`config.mk`:
```
export PLATFORM = ihp-sg13g2
export DESIGN_NAME = set_mode_ctrl_flat
export DESIGN_NICKNAME = d
export VERILOG_FILES = /design/src/rtl/set_mode_ctrl_if.sv /design/src/rtl/set_mode_ctrl.sv /design/src/flat_wrapper.sv
export SDC_FILE = /design/constraint.sdc
export NUM_CORES = 1
export LEC_CHECK = 0
export BUFFER_PORTS_ARGS = -buffer_cell sg13g2_buf_2
export CAP_MARGIN = 20
export CORE_MARGIN = 25
export CORE_UTILIZATION = 25
export CTS_CLUSTER_SIZE = 5
export DETAILED_ROUTE_END_ITERATION = 8
export GPL_ROUTABILITY_DRIVEN = 0
export PLACE_DENSITY_LB_ADDON = 0.3
export SETUP_SLACK_MARGIN = 0.3
export SYNTH_ARGS = -nofsm -noshare
export SYNTH_HDL_FRONTEND = slang
export SYNTH_SLANG_ARGS = --single-unit
```
`constraint.sdc`:
```
create_clock -name clk -period 2.3 [get_ports clk]
set_input_delay 0.345 -clock clk [delete_from_list [all_inputs] [get_ports clk]]
set_output_delay 0.345 -clock clk [all_outputs]
set_load 0.01 [all_outputs]
```
`src/rtl/set_mode_ctrl_if.sv`:
```
// Button inputs and display/increment outputs of the alarm-clock mode controller.
// The controller itself uses the slave side; the button source uses master.
interface set_mode_ctrl_if;
    logic       btn_mode;
    logic       btn_next;
    logic       btn_inc;
    logic [1:0] S;
    logic [1:0] CW;
    logic [1:0] CW1;
    logic       BLINK;
    logic       inc_pulse;
    logic [2:0] inc_sel;

    modport master (
        output btn_mode, btn_next, btn_inc,
        input  S, CW, CW1, BLINK, inc_pulse, inc_sel
    );

    modport slave (
        input  btn_mode, btn_next, btn_inc,
        output S, CW, CW1, BLINK, inc_pulse, inc_sel
    );
endinterface

```
`src/rtl/set_mode_ctrl.sv`:
```
// Alarm-clock UI front end: button edge detection, mode FSM, digit cursors,
// increment strobes, blink phase and idle return to RUN.
module set_mode_ctrl #(
    parameter int BLINK_DIV    = 25000000,
    parameter int IDLE_TOGGLES = 20
) (
    input logic           clk,
    input logic           rst_n,
    set_mode_ctrl_if.slave bus
);
    localparam int BW = (BLINK_DIV > 1) ? $clog2(BLINK_DIV) : 1;
    localparam int IW = (IDLE_TOGGLES > 0) ? $clog2(IDLE_TOGGLES + 1) : 1;

    typedef enum logic [1:0] {
        RUN        = 2'b00,
        ALARM_VIEW = 2'b01,
        SET_TIME   = 2'b10,
        SET_ALARM  = 2'b11
    } mode_t;

    mode_t         state;
    logic [1:0]    cw;
    logic [1:0]    cw1;
    logic          blink;
    logic          inc_pulse;
    logic [2:0]    inc_sel;
    logic [BW-1:0] blink_cnt;
    logic [IW-1:0] idle_cnt;

    // bit 0 = mode, bit 1 = next, bit 2 = inc
    logic [2:0] btn;
    logic [2:0] s1, s2, s3;
    logic [2:0] press;
    logic       do_mode, do_next, do_inc, accepted, tc, timeout;

    assign btn = {bus.btn_inc, bus.btn_next, bus.btn_mode};

    always_comb begin
        press    = s2 & ~s3;
        do_mode  = press[0];
        do_next  = press[1] & ~press[0];
        do_inc   = press[2] & ~press[1] & ~press[0] & state[1];
        accepted = do_mode | do_next | do_inc;
        tc       = (blink_cnt == BW'(BLINK_DIV - 1));
        // A press in the same cycle suppresses the toggle and so the timeout.
        timeout  = !accepted && tc && (state != RUN) &&
                   (idle_cnt == IW'(IDLE_TOGGLES - 1));
    end

    always_ff @(posedge clk or negedge rst_n) begin
        if (!rst_n) begin
            s1        <= '0;
            s2        <= '0;
            s3        <= '0;
            state     <= RUN;
            cw        <= '0;
            cw1       <= '0;
            blink     <= 1'b1;
            inc_pulse <= 1'b0;
            inc_sel   <= '0;
            blink_cnt <= '0;
            idle_cnt  <= '0;
        end else begin
            s1 <= btn;
            s2 <= s1;
            s3 <= s2;

            inc_pulse <= do_inc;
            if (do_inc) begin
                inc_sel <= {state[0], state[0] ? cw : cw1};
            end

            if (accepted) begin
                blink_cnt <= '0;
                blink     <= 1'b1;
            end else if (tc) begin
                blink_cnt <= '0;
                blink     <= ~blink;
            end else begin
                blink_cnt <= blink_cnt + BW'(1);
            end

            if (do_mode) begin
                case (state)
                    RUN: begin
                        state <= SET_TIME;
                        cw1   <= '0;
                    end
                    SET_TIME: begin
                        state <= SET_ALARM;
                        cw    <= '0;
                    end
                    SET_ALARM:  state <= RUN;
                    ALARM_VIEW: begin
                        state <= SET_ALARM;
                        cw    <= '0;
                    end
                endcase
            end else if (do_next) begin
                case (state)
                    RUN:        state <= ALARM_VIEW;
                    ALARM_VIEW: state <= RUN;
                    SET_TIME:   cw1   <= cw1 + 2'd1;
                    SET_ALARM:  cw    <= cw + 2'd1;
                endcase
            end else if (timeout) begin
                state <= RUN;
            end

            if (accepted || timeout || state == RUN) begin
                idle_cnt <= '0;
            end else if (tc) begin
                idle_cnt <= idle_cnt + IW'(1);
            end
        end
    end

    assign bus.S         = state;
    assign bus.CW        = cw;
    assign bus.CW1       = cw1;
    assign bus.BLINK     = blink;
    assign bus.inc_pulse = inc_pulse;
    assign bus.inc_sel   = inc_sel;
endmodule

```
`src/flat_wrapper.sv`:
```
// flat-port wrapper written by rule: the top's interface ports become plain ports
module set_mode_ctrl_flat 
#(
    parameter int BLINK_DIV    = 25000000,
    parameter int IDLE_TOGGLES = 20
)
  (clk, rst_n, bus_btn_mode, bus_btn_next, bus_btn_inc, bus_S, bus_CW, bus_CW1, bus_BLINK, bus_inc_pulse, bus_inc_sel);
  set_mode_ctrl_if bus_i ();
  input logic clk;
  input logic rst_n;
  input wire logic [$bits(bus_i.btn_mode)-1:0] bus_btn_mode;
  input wire logic [$bits(bus_i.btn_next)-1:0] bus_btn_next;
  input wire logic [$bits(bus_i.btn_inc)-1:0] bus_btn_inc;
  output wire logic [$bits(bus_i.S)-1:0] bus_S;
  output wire logic [$bits(bus_i.CW)-1:0] bus_CW;
  output wire logic [$bits(bus_i.CW1)-1:0] bus_CW1;
  output wire logic [$bits(bus_i.BLINK)-1:0] bus_BLINK;
  output wire logic [$bits(bus_i.inc_pulse)-1:0] bus_inc_pulse;
  output wire logic [$bits(bus_i.inc_sel)-1:0] bus_inc_sel;
  assign bus_i.btn_mode = bus_btn_mode;
  assign bus_i.btn_next = bus_btn_next;
  assign bus_i.btn_inc = bus_btn_inc;
  assign bus_S = bus_i.S;
  assign bus_CW = bus_i.CW;
  assign bus_CW1 = bus_i.CW1;
  assign bus_BLINK = bus_i.BLINK;
  assign bus_inc_pulse = bus_i.inc_pulse;
  assign bus_inc_sel = bus_i.inc_sel;
  set_mode_ctrl #(.BLINK_DIV(BLINK_DIV), .IDLE_TOGGLES(IDLE_TOGGLES)) u_core (.clk(clk), .rst_n(rst_n), .bus(bus_i));
endmodule
```
=== Yosys cells after proc, flatten, opt, wreduce, memory -nomap -nowiden ===
Cells that the tools add are included.

* Register bits after elaboration: 50
* Word-level logic and storage cells: 72

* $add $sub $neg: 4
* Equality and inequality tests: 8
* Multiplexer cells: 20
* Bitwise gates (word level): 11
* Reductions and logical operators: 18

{| class="wikitable"
|+ Operators with widths
! operator !! number
|-
| $mux 25 || 2
|-
| $add 25x1->25 const B || 1
|-
| $eq 25x25->1 const B || 1
|-
| $mux 2 || 12
|-
| $reduce_bool 2->1 || 6
|-
| $mux 5 || 2
|-
| $pmux 2 s3 || 1
|-
| $reduce_and 3->1 || 2
|-
| $add 5x1->5 const B || 1
|-
| $eq 5x5->1 const B || 1
|-
| $add 2x1->2 const B || 2
|-
| $and 1x1->1 || 4
|-
| $eq 2x2->1 const B || 2
|-
| $ne 2x2->1 const B || 2
|-
| $ne 4x3->1 const B || 1
|-
| $pmux 2 s2 || 1
|-
| $and 3x3->3 || 1
|-
| $logic_and 1x1->1 || 3
|-
| $not 1->1 || 3
|-
| $not 3->3 || 1
|-
| $reduce_bool 3->1 || 1
|-
| $eq 2x1->1 const B || 1
|-
| $logic_not 2->1 || 1
|-
| $logic_or 1x1->1 || 2
|-
| 5 further kinds || 7
|}

=== Longest topological paths before layout ===
Gate-level depths: netlist of the first run.

* Word-level depth: 14
* Gate-level depth with buffers: 8

=== Worst setup path after synthesis of the first run ===
Ideal clock, no wire load.

* Kind: register to register
* Start point: register u_core.blink_cnt[1]
* End point: register u_core.idle_cnt[2]
* Setup time: 122 ps
* Arrival time: 1068 ps
* Required time: 2178 ps
* Path slack: 1109 ps
* Stages on the path, launching flop included: 6
* Period minus slack after synthesis: 1191 ps
* Cell sequence: dfrbpq_1 -> and4_2 -> and3_1 -> nand4_1 -> or3_1 -> a21oi_2

* Longest elaborated chain between the ends: 7

{| class="wikitable"
|+ Ends and longest elaborated chain
! item !! line !! RTL
|-
| start, declared || set_mode_ctrl.sv:27 || <nowiki>logic [BW-1:0] blink_cnt;</nowiki>
|-
| start signal, assigned || set_mode_ctrl.sv:80 || <nowiki>blink_cnt <= blink_cnt + BW'(1);</nowiki>
|-
| $eq 25x25->1 * || set_mode_ctrl.sv:44 || <nowiki>tc = (blink_cnt == BW'(BLINK_DIV - 1));</nowiki>
|-
| $logic_and 1x1->1 (3 in a row) || set_mode_ctrl.sv:46 || <nowiki>timeout = !accepted && tc && (state != RUN) &&</nowiki>
|-
| $logic_or 1x1->1 (2 in a row) || set_mode_ctrl.sv:110 || <nowiki>if (accepted || timeout || state == RUN) begin</nowiki>
|-
| $mux 5 or $reduce_bool 2->1 (tied branches) || n/a ||
|-
| end signal, assigned || set_mode_ctrl.sv:113 || <nowiki>idle_cnt <= idle_cnt + IW'(1);</nowiki>
|-
| end, declared || set_mode_ctrl.sv:28 || <nowiki>logic [IW-1:0] idle_cnt;</nowiki>
|}

Every way passes the cells marked *; elsewhere a longest branch is shown, timed or not.
A chain may end at the register's enable or synchronous reset.

=== Worst setup path in the final report of the first run ===
* Start point: register u_core.blink_cnt[0]
* End point: register u_core.blink_cnt[21]

* Longest elaborated chain between the ends: 3

{| class="wikitable"
|+ Ends and longest elaborated chain
! item !! line !! RTL
|-
| $add 25x1->25 or $eq 25x25->1 (tied branches) || set_mode_ctrl.sv:80, set_mode_ctrl.sv:44 ||
|-
| $mux 25 * || set_mode_ctrl.sv:76 || <nowiki>end else if (tc) begin</nowiki>
|-
| $mux 25 * || set_mode_ctrl.sv:73 || <nowiki>if (accepted) begin</nowiki>
|}

Marked as above.

==> results.sh, run 1 <==
export IMPL_synthMuxAreaShare_pct=1.68
export IMPL_yosysSeqAreaShare_pct=56.8
export IMPL_synth_xor_area_share_pct=8.75
export IMPL_slew_headroom_pct=81.5
export IMPL_sw_frac_of_total_pct=20.1
export IMPL_layout_min_cycle_time_ps=1480
export IMPL_synth_simple_area_share_pct=23.7
export IMPL_yosysTopAreaCell="dfrbpq_1"
export IMPL_intPower_uw=1540
export IMPL_synthDominantCellAreaShare_pct=56.8
export IMPL_syn_inst=233
export IMPL_p_per_area_nw_per_um2=417
export IMPL_initial_core_util_pct=25.7
export IMPL_totalPowerFinal_uw=1930
export IMPL_synth_comb_area_leader="simple AND/OR/NAND/NOR gates"
export IMPL_die_area_um2=32900
export IMPL_grt_max_degree=9
export IMPL_synth_cell_types=29
export IMPL_clock_sinks=50
export IMPL_tap_cells=0
export IMPL_setup_tns_ps=0
export IMPL_grt_pass1_wl_um=10500
export IMPL_drtIter0Drc=90
export IMPL_ff_latch_area_um2=2450
export IMPL_synth_most_common_cell="dfrbpq_1"
export IMPL_first_global_vias=1770
export IMPL_synth_avg_cell_area_um2=18.5
export IMPL_seq_power_share_pct=68.9
export IMPL_grt_ovfl_total=0
export IMPL_synth_net_count=238
export IMPL_cts_tree="built"
export IMPL_setup_viol=0
export IMPL_synth_warnings=1
export IMPL_grt_setup_unrepaired="no"
export IMPL_finalCritPeriodShare_pct=64.4
export IMPL_synth_compound_area_share_pct=6.14
export IMPL_pwr_share_comb_pct=13.2
export IMPL_synth_ff_type="dfrbpq_1"
export IMPL_crit_required_ps=2410
export IMPL_multi_input_area_um2=1740
export IMPL_core_area_um2=16800
export IMPL_ys_top_cells_by_count="dfrbpq_1 (50), nor2_1 (37), nand2_1 (14), xnor2_1 (14), a21oi_1 (13)"
export IMPL_fmax_mhz=675
export IMPL_ys_seq_elements=50
export IMPL_drt_wl_total_um=6340
export IMPL_clk_latency_ps=230
export IMPL_cts_resized=0
export IMPL_vias=1711
export IMPL_die_h_um=181
export IMPL_crit_path_start_kind="register"
export IMPL_critical_path_arrival_ps=1590
export IMPL_cts_path_max_buffers=2
export IMPL_dp_hpwl_um=4640
export IMPL_hold_class="register to register"
export IMPL_route_antenna_remaining_nets=0
export IMPL_worstMarginPinSlew_ps=464
export IMPL_die_width_um=181
export IMPL_power_switching_uw=388
export IMPL_first_pass_iters=4
export IMPL_root_buffer="buf_4"
export IMPL_ir_drop_uv=2180
export IMPL_clock_power_share_pct=18.0
export IMPL_portBuffers=15
export IMPL_wl_per_cell_um=23.5
export IMPL_n_antenna_cell=0
export IMPL_postCtsSetupBuffers=0
export IMPL_num_fill_cells=1137
export IMPL_area_delta_synth_final_pct=7.36
export IMPL_fin_skew_ps=7.51
export IMPL_finalHoldViolations=0
export IMPL_htreeDepth=3
export IMPL_vias_per_cell=6.34
export IMPL_num_io_pins=16
export IMPL_crit_type="register to register"
export IMPL_drive_above_1_share_pct=11.1
export IMPL_drv_fanout=0
export IMPL_antenna_found_initial=0
export IMPL_drv_slew=0
export IMPL_status="finished clean"
export IMPL_grt_usage_pct=2.74
export IMPL_worst_path_max_fanout=7
export IMPL_rows=34
export IMPL_synth_area_leaders="dfrbpq_1 (57%), nor2_1 (6.2%), xnor2_1 (4.7%), xor2_1 (4.0%), nand4_1 (2.8%)"
export IMPL_cts_made_buffers=9
export IMPL_post_route_drc_count=0
export IMPL_drv_cap=0
export IMPL_p_leak_uw=0.772
export IMPL_fin_nets=271
export IMPL_hold_buffers=0
export IMPL_path_clk_slew_ps=50
export IMPL_synth_area_um2=4310
export IMPL_end_kind="register"
[registers in the layout (all words and copies together), names as in the netlist]
signal                count
u_core.bus.BLINK          1
u_core.s1                 3
u_core.bus.S              2
u_core.blink_cnt         25
u_core.s3                 3
u_core.idle_cnt           5
u_core.s2                 3
u_core.bus.inc_pulse      1
u_core.bus.inc_sel        3
u_core.bus.CW             2
u_core.bus.CW1            2
[power by group through the flow]
stage          clock network (uW)  registers [uW]  logic (uW)
2_1_floorplan                   0            1350         149
3_3_place_gp                    0            1350         261
3_5_place_dp                    0            1350         262
4_1_cts                       361            1330         263
5_1_grt                       392            1340         290
6_report                      348            1330         255
[worst max-delay path: stages (launching register included)]
cell	delay [ps]
dfrbpq_1	240
and4_2	230
and3_1	210
nand3_1	230
nand2b_1	200
buf_1	180
nor2_1	70
[stage by stage]
| stage | std cells | utilization, % | cell area, um2 | setup WS [ps] | hold WS, ps |
|---|---|---|---|---|---|
| 3_5_place_dp | 255 | 26.6 | 4470 | 830 | 184 |
| 4_1_cts | 270 | 27.6 | 4630 | 812 | 188 |
| 3_3_place_gp | 255 | 26.6 | 4470 | 878 | 185 |
| 5_1_grt | 270 | 27.6 | 4630 | 652 | 169 |
| 6_report | 270 | 27.6 | 4630 | 819 | 197 |
| 2_1_floorplan | 233 | - | 4310 | 1110 | 184 |
[logic make-up after synthesis]
group,after synthesis
xor+xnor,26
simple gates,110
compound gates,28
mux,4
flops,50
buf+inv,15
[layout make-up]
class,instances,share of cell area [%]
timing repair buffer,30,5.29
multi-input combinational,168,37.5
sequential,50,52.9
clock inverter,6,0.705
clock buffer,9,2.82
inverter,7,0.823
[final timing paths]
kind	startpoint	end	slack, ps	cells after the start
worst max-delay path	u_core.blink_cnt[0]	u_core.blink_cnt[21]	820	6
worst min-delay path	u_core.s1[1]	u_core.s2[1]	200	0
worst max register to register	u_core.blink_cnt[0]	u_core.blink_cnt[21]	820	6
worst min register to register	u_core.s1[1]	u_core.s2[1]	200	0
max in group asynchronous	rst_n	u_core.blink_cnt[11]	1430	3
min in group asynchronous	rst_n	u_core.s3[1]	350	1
[metal layers]
metal / wire length (um) / track usage [%] / vias to the layer above
Metal2: 3430 / 6.83 / 767
Metal5: 14 / 0 / -
Metal1: - / - / 907
Metal3: 2810 / 4.39 / 33
Metal4: 81 / 0 / 4
[cells in the final DEF (no fill, tap or decap), types with 3 or more instances in the layout]
cell / Yosys / routed
nand2b_1: 3 / 3
dfrbpq_1: 50 / 50
nand2_1: 14 / 14
nand3_1: 10 / 10
nor2b_1: 6 / 6
nand4_1: 11 / 11
o21ai_1: 12 / 12
and2_1: 3 / 3
xnor2_1: 14 / 14
nor4_2: 3 / 3
and4_1: 3 / 3
or2_1: 4 / 4
buf_4: 0 / 9
a21oi_1: 13 / 13
nor2_1: 37 / 37
inv_1: 7 / 13
buf_2: 0 / 15
xor2_1: 12 / 12
buf_1: 6 / 15
nor3_1: 4 / 4
mux2_1: 4 / 4
nor4_1: 5 / 5
or3_1: 3 / 3
No activity file was read; power rests on OpenSTA's default activity.
==> run 2, diff against run 1 <==
Clock period 2.3 ns to 1.3 ns, I/O delays scaled along.
==> results.sh, run 2 (synthesis gave the netlist of run 1 again) <==
export IMPL_crit_type="register to register"
export IMPL_drt_wl_total_um=7120
export IMPL_p_leak_uw=0.739
export IMPL_wl_per_cell_um=22.5
export IMPL_htreeDepth=3
export IMPL_ir_drop_uv=4340
export IMPL_cts_tree="built"
export IMPL_wl_metal4_um=113
export IMPL_n_antenna_cell=0
export IMPL_drive_above_1_share_pct=31.6
export IMPL_num_io_pins=16
export IMPL_largest_register="u_core.blink_cnt"
export IMPL_grt_setup_unrepaired="yes"
export IMPL_setup_viol=0
export IMPL_grt_pass1_wl_um=11400
export IMPL_setup_tns_ps=0
export IMPL_vias_per_cell=5.91
export IMPL_crit_required_ps=1410
export IMPL_largest_reg_flops=25
export IMPL_die_area_um2=32900
export IMPL_crit_slowest_cell="or4_2"
export IMPL_rows=34
export IMPL_cts_path_max_buffers=2
export IMPL_wl_metal3_um=2820
export IMPL_worstMarginPinSlew_ps=220
export IMPL_drv_fanout=0
export IMPL_clk_latency_ps=240
export IMPL_grt_max_degree=9
export IMPL_finalCritPeriodShare_pct=94.5
export IMPL_grt_usage_pct=2.98
export IMPL_path_clk_slew_ps=50
export IMPL_cts_made_buffers=9
export IMPL_die_width_um=181
export IMPL_final_common_cell="buf_1"
export IMPL_dp_cells=272
export IMPL_drv_slew=0
export IMPL_hold_buffers=0
export IMPL_post_route_drc_count=0
export IMPL_drtIter0Drc=74
export IMPL_slowest_delay_ps=240
export IMPL_num_fill_cells=1132
export IMPL_crit_path_start_kind="register"
export IMPL_crit_buf_inv=2
export IMPL_final_cell_mix="buf_1 (37), buf_2 (35), dfrbpq_1 (33), nor2_1 (26), dfrbpq_2 (17)"
export IMPL_first_global_vias=1902
export IMPL_fin_nets=316
export IMPL_grt_ovfl_total=0
export IMPL_drv_cap=0
export IMPL_tap_cells=0
export IMPL_antenna_found_initial=0
export IMPL_top_regs="u_core.blink_cnt: 25 flops, u_core.idle_cnt: 5 flops"
export IMPL_die_h_um=181
export IMPL_worst_path_max_fanout=4
export IMPL_fin_skew_ps=7.15
export IMPL_portBuffers=15
export IMPL_end_kind="register"
export IMPL_critical_path_arrival_ps=1340
export IMPL_metal2_length_um=4180
export IMPL_p_per_area_nw_per_um2=670
export IMPL_busiest_layer="Metal2"
export IMPL_metal2_usage_pct=8.12
export IMPL_holdWs_ps=45.5
export IMPL_root_buffer="buf_4"
export IMPL_metal3_usage_pct=4.25
export IMPL_slew_headroom_pct=91.2
export IMPL_hold_class="input pin to register"
export IMPL_fin_cells=316
export IMPL_finalHoldViolations=0
export IMPL_fmax_mhz=814
export IMPL_initial_core_util_pct=25.7
export IMPL_core_area_um2=16800
export IMPL_clock_sinks=50
export IMPL_route_antenna_remaining_nets=0
export IMPL_dp_hpwl_um=4780
export IMPL_first_pass_iters=4
export IMPL_area_delta_synth_final_pct=21.0
export IMPL_vias=1866
export IMPL_layout_min_cycle_time_ps=1230
export IMPL_metal4_usage_pct=0
export IMPL_cp_top_family="simple AND/OR/NAND/NOR gates"
export IMPL_status="finished clean"
export IMPL_cp_cell_sequence="or4_2 > nor4_2 > buf_1 > nand3_1 > buf_2 > or3_1 > a21oi_1"
[run 2: cell count changes in the layout (fill, tap and decap cells not counted), moves of 5 or more]
cell,change
buf_1,+22
dfrbpq_2,+17
nor2_2,+11
buf_2,+20
nor4_2,+5
nor4_1,-5
dfrbpq_1,-17
nor2_1,-11
[run 2: layer usage]
metal | part of all wire, % | vias to the layer above
Metal1 | - | 1006
Metal2 | 59 | 834
Metal3 | 40 | 26
Metal4 | 1.6 | 0
Metal5 | 0 | -
[run 2: area by class of cell]
class | instances | area, um2 | share of cell area, %
Clock buffer | 10 | 138 | 2.64
Clock inverter | 6 | 32.7 | 0.625
Inverter | 7 | 38.1 | 0.730
Multi-Input combinational cell | 168 | 1890 | 36.1
Sequential cell | 50 | 2480 | 47.5
Timing Repair Buffer | 75 | 646 | 12.4
[run 2: final timing paths]
kind	cells after the start	slack [ps]	startpoint	to
max	7	70	u_core.blink_cnt[8]	u_core.idle_cnt[1]
min	1	50	bus_btn_next	u_core.s1[1]
max reg2reg	7	70	u_core.blink_cnt[8]	u_core.idle_cnt[1]
min reg2reg	0	200	u_core.s1[0]	u_core.s2[0]
max in group asynchronous	3	740	rst_n	u_core.blink_cnt[17]
min in group asynchronous	1	210	rst_n	u_core.bus.CW1[0]
[run 2: report_power, final]
part,internal (uW),total [uW],switching [uW]
clock network,278,621,342
logic,238,523,285
registers,2270,2360,83.5
[run 2: metrics by stage]
| stage | setup WS (ps) | total power (uW) | util [%] | cell area, um2 |
|---|---|---|---|---|
| global placement | 103 | 2880 | 27.6 | 4640 |
| finish | 71.8 | 3500 | 31.1 | 5220 |
| detailed placement | 72.3 | 2880 | 27.6 | 4640 |
| global route | 4.59 | 3670 | 31.1 | 5220 |
| floorplan | 135 | 2660 | - | 4330 |
| CTS | 129 | 3520 | 30.1 | 5040 |
[run 2: what timing repair did]
action                                  4_1_cts  5_1_grt
resized for setup                            36       20
endpoints found under the setup margin       31       35
setup buffers                                15       13
pin swaps                                    21       18
